## src/rtl/ls160_chain_ctrl_if.sv

```systemverilog
`default_nettype none
// ============================================================================
// Module   : ls160_chain_ctrl_if
// Brief    : Control/status and LS160 chain bus for ls160_chain_ctrl.
//            WRAP exists only when LS160_CHAIN_WRAP_EN is defined.
// Revision : 1.0
// ============================================================================
interface ls160_chain_ctrl_if #(
    parameter int DIGITS = 2,
    parameter int LW     = 16
);
    logic                  START;
    logic                  ABORT;
    logic                  PAUSE;
    logic                  AUTO;
    logic [4*DIGITS-1:0]   PRESET;
    logic [4*DIGITS-1:0]   TARGET;
    logic [4*DIGITS-1:0]   CNT_Q;
    logic                  CNT_RCO;
    logic [4*DIGITS-1:0]   CNT_D;
    logic                  CNT_LOAD;
    logic                  CNT_ENP;
    logic                  CNT_ENT;
    logic                  BUSY;
    logic                  DONE;
    logic                  ERR;
    logic [LW-1:0]         RUN_LEN;
`ifdef LS160_CHAIN_WRAP_EN
    logic                  WRAP;
`endif

    // master = control logic plus the counter chain; slave = the controller
    modport master (
`ifdef LS160_CHAIN_WRAP_EN
        input  WRAP,
`endif
        output START, ABORT, PAUSE, AUTO, PRESET, TARGET, CNT_Q, CNT_RCO,
        input  CNT_D, CNT_LOAD, CNT_ENP, CNT_ENT, BUSY, DONE, ERR, RUN_LEN
    );

    modport slave (
`ifdef LS160_CHAIN_WRAP_EN
        output WRAP,
`endif
        input  START, ABORT, PAUSE, AUTO, PRESET, TARGET, CNT_Q, CNT_RCO,
        output CNT_D, CNT_LOAD, CNT_ENP, CNT_ENT, BUSY, DONE, ERR, RUN_LEN
    );
endinterface
`default_nettype wire

```

## src/rtl/ls160_chain_ctrl.sv

```systemverilog
`default_nettype none
// ============================================================================
// Module   : ls160_chain_ctrl
// Brief    : Load/count/stop sequencer for a cascade of LS160 BCD counters.
//            Optional wrap flag enabled by macro LS160_CHAIN_WRAP_EN.
// Revision : 1.0
// ============================================================================
module ls160_chain_ctrl #(
    parameter int DIGITS = 2,
    parameter int LW     = 16
) (
    input  wire logic        CLK,
    input  wire logic        CLR,
    ls160_chain_ctrl_if.slave bus
);
    localparam int W = 4 * DIGITS;
    localparam logic [LW-1:0] C_RUN_MAX = '1;

    typedef enum logic [1:0] {
        S_IDLE = 2'd0,
        S_LOAD = 2'd1,
        S_RUN  = 2'd2,
        S_DONE = 2'd3
    } state_t;

    state_t          state_q,    state_d;
    logic [W-1:0]    load_val_q, load_val_d;
    logic [W-1:0]    target_q,   target_d;
    logic            auto_q,     auto_d;
    logic            err_q,      err_d;
    logic [LW-1:0]   run_cnt_q,  run_cnt_d;
    logic [LW-1:0]   run_len_q,  run_len_d;
    logic            wrap_q,     wrap_d;

    logic            w_digits_ok;
    logic            w_match;
    logic            w_en;

    always_comb begin
        w_digits_ok = 1'b1;
        for (int i = 0; i < DIGITS; i++) begin
            if (bus.PRESET[4*i +: 4] > 4'd9 || bus.TARGET[4*i +: 4] > 4'd9)
                w_digits_ok = 1'b0;
        end
    end

    // Enables are combinational so the chain stops on the very edge it reaches TARGET
    assign w_match = (bus.CNT_Q == target_q);
    assign w_en    = (state_q == S_RUN) && !w_match && !bus.PAUSE;

    always_comb begin
        state_d    = state_q;
        load_val_d = load_val_q;
        target_d   = target_q;
        auto_d     = auto_q;
        err_d      = err_q;
        run_cnt_d  = run_cnt_q;
        run_len_d  = run_len_q;
        wrap_d     = wrap_q;

        if (bus.ABORT) begin
            state_d = S_IDLE;
        end else begin
            case (state_q)
                S_IDLE: begin
                    if (bus.START) begin
                        if (w_digits_ok) begin
                            load_val_d = bus.PRESET;
                            target_d   = bus.TARGET;
                            auto_d     = bus.AUTO;
                            err_d      = 1'b0;
                            wrap_d     = 1'b0;
                            state_d    = S_LOAD;
                        end else begin
                            err_d = 1'b1;
                        end
                    end
                end
                S_LOAD: begin
                    run_cnt_d = '0;
                    state_d   = S_RUN;
                end
                S_RUN: begin
                    if (w_en && run_cnt_q != C_RUN_MAX)
                        run_cnt_d = run_cnt_q + LW'(1);
                    if (w_en && bus.CNT_RCO)
                        wrap_d = 1'b1;
                    if (w_match) begin
                        run_len_d = run_cnt_q;
                        state_d   = S_DONE;
                    end
                end
                S_DONE: begin
                    if (auto_q) begin
                        wrap_d  = 1'b0;
                        state_d = S_LOAD;
                    end else begin
                        state_d = S_IDLE;
                    end
                end
                default: state_d = S_IDLE;
            endcase
        end
    end

    always_ff @(posedge CLK) begin
        if (CLR) begin
            state_q    <= S_IDLE;
            load_val_q <= '0;
            target_q   <= '0;
            auto_q     <= 1'b0;
            err_q      <= 1'b0;
            run_cnt_q  <= '0;
            run_len_q  <= '0;
            wrap_q     <= 1'b0;
        end else begin
            state_q    <= state_d;
            load_val_q <= load_val_d;
            target_q   <= target_d;
            auto_q     <= auto_d;
            err_q      <= err_d;
            run_cnt_q  <= run_cnt_d;
            run_len_q  <= run_len_d;
            wrap_q     <= wrap_d;
        end
    end

    assign bus.CNT_D    = load_val_q;
    assign bus.CNT_LOAD = (state_q != S_LOAD);
    assign bus.CNT_ENP  = w_en;
    assign bus.CNT_ENT  = w_en;
    assign bus.BUSY     = (state_q == S_LOAD) || (state_q == S_RUN);
    assign bus.DONE     = (state_q == S_DONE);
    assign bus.ERR      = err_q;
    assign bus.RUN_LEN  = run_len_q;

`ifdef LS160_CHAIN_WRAP_EN
    assign bus.WRAP = wrap_q;
`else
    // Wrap tracking has no observer in this build; RCO is deliberately ignored
    logic w_unused_rco;
    logic w_unused_wrap;
    assign w_unused_rco  = bus.CNT_RCO;
    assign w_unused_wrap = wrap_q;
`endif

endmodule
`default_nettype wire

```

## src/flat_wrapper.sv

```systemverilog
// flat-port wrapper written by rule: the top's interface ports become plain ports
module ls160_chain_ctrl_flat 
#(
    parameter int DIGITS = 2,
    parameter int LW     = 16
)
  (CLK, CLR, bus_START, bus_ABORT, bus_PAUSE, bus_AUTO, bus_PRESET, bus_TARGET, bus_CNT_Q, bus_CNT_RCO, bus_CNT_D, bus_CNT_LOAD, bus_CNT_ENP, bus_CNT_ENT, bus_BUSY, bus_DONE, bus_ERR, bus_RUN_LEN);
  ls160_chain_ctrl_if #(.DIGITS(DIGITS), .LW(LW)) bus_i ();
  input  wire logic CLK;
  input  wire logic CLR;
  input wire logic [$bits(bus_i.START)-1:0] bus_START;
  input wire logic [$bits(bus_i.ABORT)-1:0] bus_ABORT;
  input wire logic [$bits(bus_i.PAUSE)-1:0] bus_PAUSE;
  input wire logic [$bits(bus_i.AUTO)-1:0] bus_AUTO;
  input wire logic [$bits(bus_i.PRESET)-1:0] bus_PRESET;
  input wire logic [$bits(bus_i.TARGET)-1:0] bus_TARGET;
  input wire logic [$bits(bus_i.CNT_Q)-1:0] bus_CNT_Q;
  input wire logic [$bits(bus_i.CNT_RCO)-1:0] bus_CNT_RCO;
  output wire logic [$bits(bus_i.CNT_D)-1:0] bus_CNT_D;
  output wire logic [$bits(bus_i.CNT_LOAD)-1:0] bus_CNT_LOAD;
  output wire logic [$bits(bus_i.CNT_ENP)-1:0] bus_CNT_ENP;
  output wire logic [$bits(bus_i.CNT_ENT)-1:0] bus_CNT_ENT;
  output wire logic [$bits(bus_i.BUSY)-1:0] bus_BUSY;
  output wire logic [$bits(bus_i.DONE)-1:0] bus_DONE;
  output wire logic [$bits(bus_i.ERR)-1:0] bus_ERR;
  output wire logic [$bits(bus_i.RUN_LEN)-1:0] bus_RUN_LEN;
  assign bus_i.START = bus_START;
  assign bus_i.ABORT = bus_ABORT;
  assign bus_i.PAUSE = bus_PAUSE;
  assign bus_i.AUTO = bus_AUTO;
  assign bus_i.PRESET = bus_PRESET;
  assign bus_i.TARGET = bus_TARGET;
  assign bus_i.CNT_Q = bus_CNT_Q;
  assign bus_i.CNT_RCO = bus_CNT_RCO;
  assign bus_CNT_D = bus_i.CNT_D;
  assign bus_CNT_LOAD = bus_i.CNT_LOAD;
  assign bus_CNT_ENP = bus_i.CNT_ENP;
  assign bus_CNT_ENT = bus_i.CNT_ENT;
  assign bus_BUSY = bus_i.BUSY;
  assign bus_DONE = bus_i.DONE;
  assign bus_ERR = bus_i.ERR;
  assign bus_RUN_LEN = bus_i.RUN_LEN;
  ls160_chain_ctrl #(.DIGITS(DIGITS), .LW(LW)) u_core (.CLK(CLK), .CLR(CLR), .bus(bus_i));
endmodule
```

## config.mk

```make
export PLATFORM = ihp-sg13g2
export DESIGN_NAME = ls160_chain_ctrl_flat
export DESIGN_NICKNAME = d
export VERILOG_FILES = /design/src/rtl/ls160_chain_ctrl_if.sv /design/src/rtl/ls160_chain_ctrl.sv /design/src/flat_wrapper.sv
export SDC_FILE = /design/constraint.sdc
export NUM_CORES = 1
export LEC_CHECK = 0
export BUFFER_PORTS_ARGS = -buffer_cell sg13g2_buf_2
export CAP_MARGIN = 20
export CORE_MARGIN = 22
export CORE_UTILIZATION = 50
export DETAILED_ROUTE_END_ITERATION = 6
export GPL_TIMING_DRIVEN = 0
export PLACE_DENSITY = 0.87
export SYNTH_ARGS = -nofsm -noshare
export SYNTH_HDL_FRONTEND = slang
export SYNTH_SLANG_ARGS = --single-unit
export TNS_END_PERCENT = 30
```

## constraint.sdc

```tcl
create_clock -name CLK -period 1.55 [get_ports CLK]
set_clock_uncertainty 0.15 [all_clocks]
set_input_delay 0.0775 -clock CLK [delete_from_list [all_inputs] [get_ports CLK]]
set_output_delay 0.0775 -clock CLK [all_outputs]
set_load 0.1 [all_outputs]
```

==> impl_metrics.json <==
{
  "critPathMostFrequentCell": "buf_1",
  "portBuffers": 59,
  "worst_pin_slew_ns": 0.228,
  "p_comb_frac": 0.076,
  "track_usage": 0.0842,
  "finalHoldViolations": 0,
  "worstSetupPathType": "register to register",
  "grt_max_degree": 9,
  "clock_power_share": 0.205,
  "vias_per_cell": 6.03,
  "firstDrtPassIters": 5,
  "ys_types": 29,
  "grt_antenna_before_repair": 0,
  "mostFrequentLayoutCells": "buf_2 (62), tiehi (52), a21oi_1 (40)",
  "leakagePower_nw": 209,
  "cts_tree": "done",
  "syn_area_um2": 4810,
  "cts_buffers": 9,
  "htree_levels": 3,
  "switchingPower_mw": 0.418,
  "hold_class": "input pin to register",
  "pwr_density_cell_nw_per_um2": 379,
  "yosys.area.top_type": "dfrbpq_1",
  "fanout_violations": 0,
  "path_max_fanout": 5,
  "setup_tns_ns": -0.0358,
  "ff2ff_setup_slack_ns": -0.04,
  "die_w_um": 142,
  "synth-seq-cells": 52,
  "grt_setup_unrepaired": "yes",
  "grt-ovfl-total": 0,
  "root_buffer": "buf_4",
  "start_util": 0.520,
  "cts_sinks": 52,
  "slowest_delay_ns": 0.21,
  "worstSetupStartpointType": "register",
  "cts.path.max_buffers": 2,
  "core_region_area_um2": 9250,
  "worst_slack_ns": -0.0358,
  "final_max_slew_viol_count": 0,
  "intPower_mw": 2.13,
  "peakVddDrop_mv": 5.46,
  "crit_chain": "nand4_1 -> buf_1 -> buf_1 -> or2_1 -> nor3_2 -> mux2_1 -> a21oi_1 -> a21o_1",
  "seq_power_share": 0.719,
  "crit_slowest_cell": "dfrbpq_2",
  "status": "finished with violations",
  "fillers": 383,
  "wire_per_inst_um": 26.5,
  "finalCritPeriodShare": 1.02,
  "grt_pass1_vias": 2651,
  "ant_nets": 0,
  "yosys_warnings": 1,
  "clk_latency_ns": 0.25,
  "crit_buf_inv": 2,
  "vias": 2814,
  "drc_errors": 0,
  "avgSynthCellArea_um2": 16.7,
  "dieArea_um2": 20200,
  "routabilityCongestion": 0.511,
  "worstSetupEndpointType": "register",
  "layout-drive-gt1-share": 0.248,
  "synth_area_leaders": "dfrbpq_1 (53%), a21oi_1 (7.9%), o21ai_1 (5.7%)",
  "max_cap_viol_count": 0,
  "min_period_ns": 1.59,
  "relSlewSlack": 0.909,
  "rows": 25,
  "utilization": 0.727,
  "antenna_cells": 0,
  "detail_route.wirelength_um": 12400,
  "clk_pin_slew_ns": 0.05,
  "crit_family": "simple AND/OR/NAND/NOR gates",
  "grt_pass1_wl_um": 18300,
  "dp_hpwl_um": 7840,
  "final_common_cell": "buf_2",
  "fmax_mhz": 631,
  "syn_inst": 288,
  "finalSetupViolCount": 1,
  "fin_nets": 496,
  "io_pins": 61,
  "worstPathRequired_ns": 1.52,
  "failed_checks": "setup timing",
  "arrival_ns": 1.56,
  "p_sw_frac": 0.164,
  "die_h_um": 142,
  "syn2layout_area_growth_pct": 39.7,
  "synth-seq-area-share": 0.529,
  "synth_top_area_share": 0.529,
  "taps": 0,
  "finalPower_mw": 2.55,
  "drt_iter0_markers": 277
}
-- final cells by class --
type	instances	area, um^2	area share
Sequential cell	52	2570	0.382
Multi-Input combinational cell	211	2120	0.316
Timing Repair Buffer	116	1290	0.192
Tie cell	52	377	0.0561
Buffer	14	160	0.0237
Clock buffer	9	131	0.0194
Inverter	9	49.0	0.00729
Clock inverter	4	21.8	0.00324
-- flip-flops by register name (all words and copies together), names as in the netlist --
name                cells
u_core.bus.RUN_LEN     16
u_core.bus.CNT_D        8
u_core.bus.ERR          1
u_core.auto_q           1
u_core.target_q         8
u_core.state_q          2
u_core.run_cnt_q       16
-- stage by stage --
stage	cell area, um^2	hold slack [ns]	setup slack, ns	cells
2_1_floorplan	5210	0.0333	0.00101	339
3_3_place_gp	5740	0.100	-0.150	398
3_5_place_dp	5850	0.105	-0.631	413
4_1_cts	6540	0.0702	0.00109	460
5_1_grt	6720	0.0952	-0.107	467
6_report	6720	0.103	-0.0358	467
-- final timing paths --
check,start,end,cells past startpoint
worst max register to register,u_core.run_cnt_q[0],u_core.run_cnt_q[13],8
worst min-delay path,bus_PAUSE,u_core.run_cnt_q[15],5
worst min register to register,u_core.bus.RUN_LEN[13],u_core.bus.RUN_LEN[13],2
worst max-delay path,u_core.run_cnt_q[0],u_core.run_cnt_q[13],8
-- cells by family (layout without fill, tap and decap cells) --
kind of cell    after synthesis  in the layout  share of synthesized area
mux                          12             12                     0.0452
buf+inv                      24            152                     0.0430
compound gates               77             77                      0.150
simple gates                114            114                      0.207
xor+xnor                      8              8                     0.0241
other cells                   1             52                    0.00151
flops                        52             52                      0.529
-- power groups by stage --
stage | Sequential [mW] | Combinational [mW] | Clock, mW
finish | 1.83 | 0.193 | 0.523
global route | 1.83 | 0.207 | 0.581
CTS | 1.83 | 0.175 | 0.524
detailed placement | 1.86 | 0.136 | 0
global placement | 1.86 | 0.126 | 0
floorplan | 1.87 | 0.0627 | 0
-- worst min-delay path, stage by stage --
cell and delay [ns]:
buf_2 0.08, or3_1 0.11, a21oi_2 0.06, nand4_1 0.05, a21oi_1 0.08
-- routing by layer --
layer	routed length, um	GRT usage
Metal2	6480	0.238
Metal3	4680	0.109
Metal4	1210	0.00706
Metal5	12	0
-- cells in the mapped netlist, drive strengths merged --
cell / number
a221oi: 2
nand3: 14
and3: 5
nor3: 7
xor2: 8
o21ai: 30
or3: 1
nor2b: 10
and2: 3
tiehi: 1
nand4: 8
or2: 5
nor4: 2
nand2: 35
inv: 9
a21oi: 43
mux2: 12
nor2: 21
buf: 15
dfrbpq: 52
a21o: 2
nand2b: 3
-- repair_timing --
item,CTS,global route
hold endpoints to repair,26,0
gates resized for setup,23,31
hold buffers,23,0
pin swaps,8,9
setup buffers,13,7
setup endpoints to repair,42,41
No activity file was read; power rests on OpenSTA's default activity.
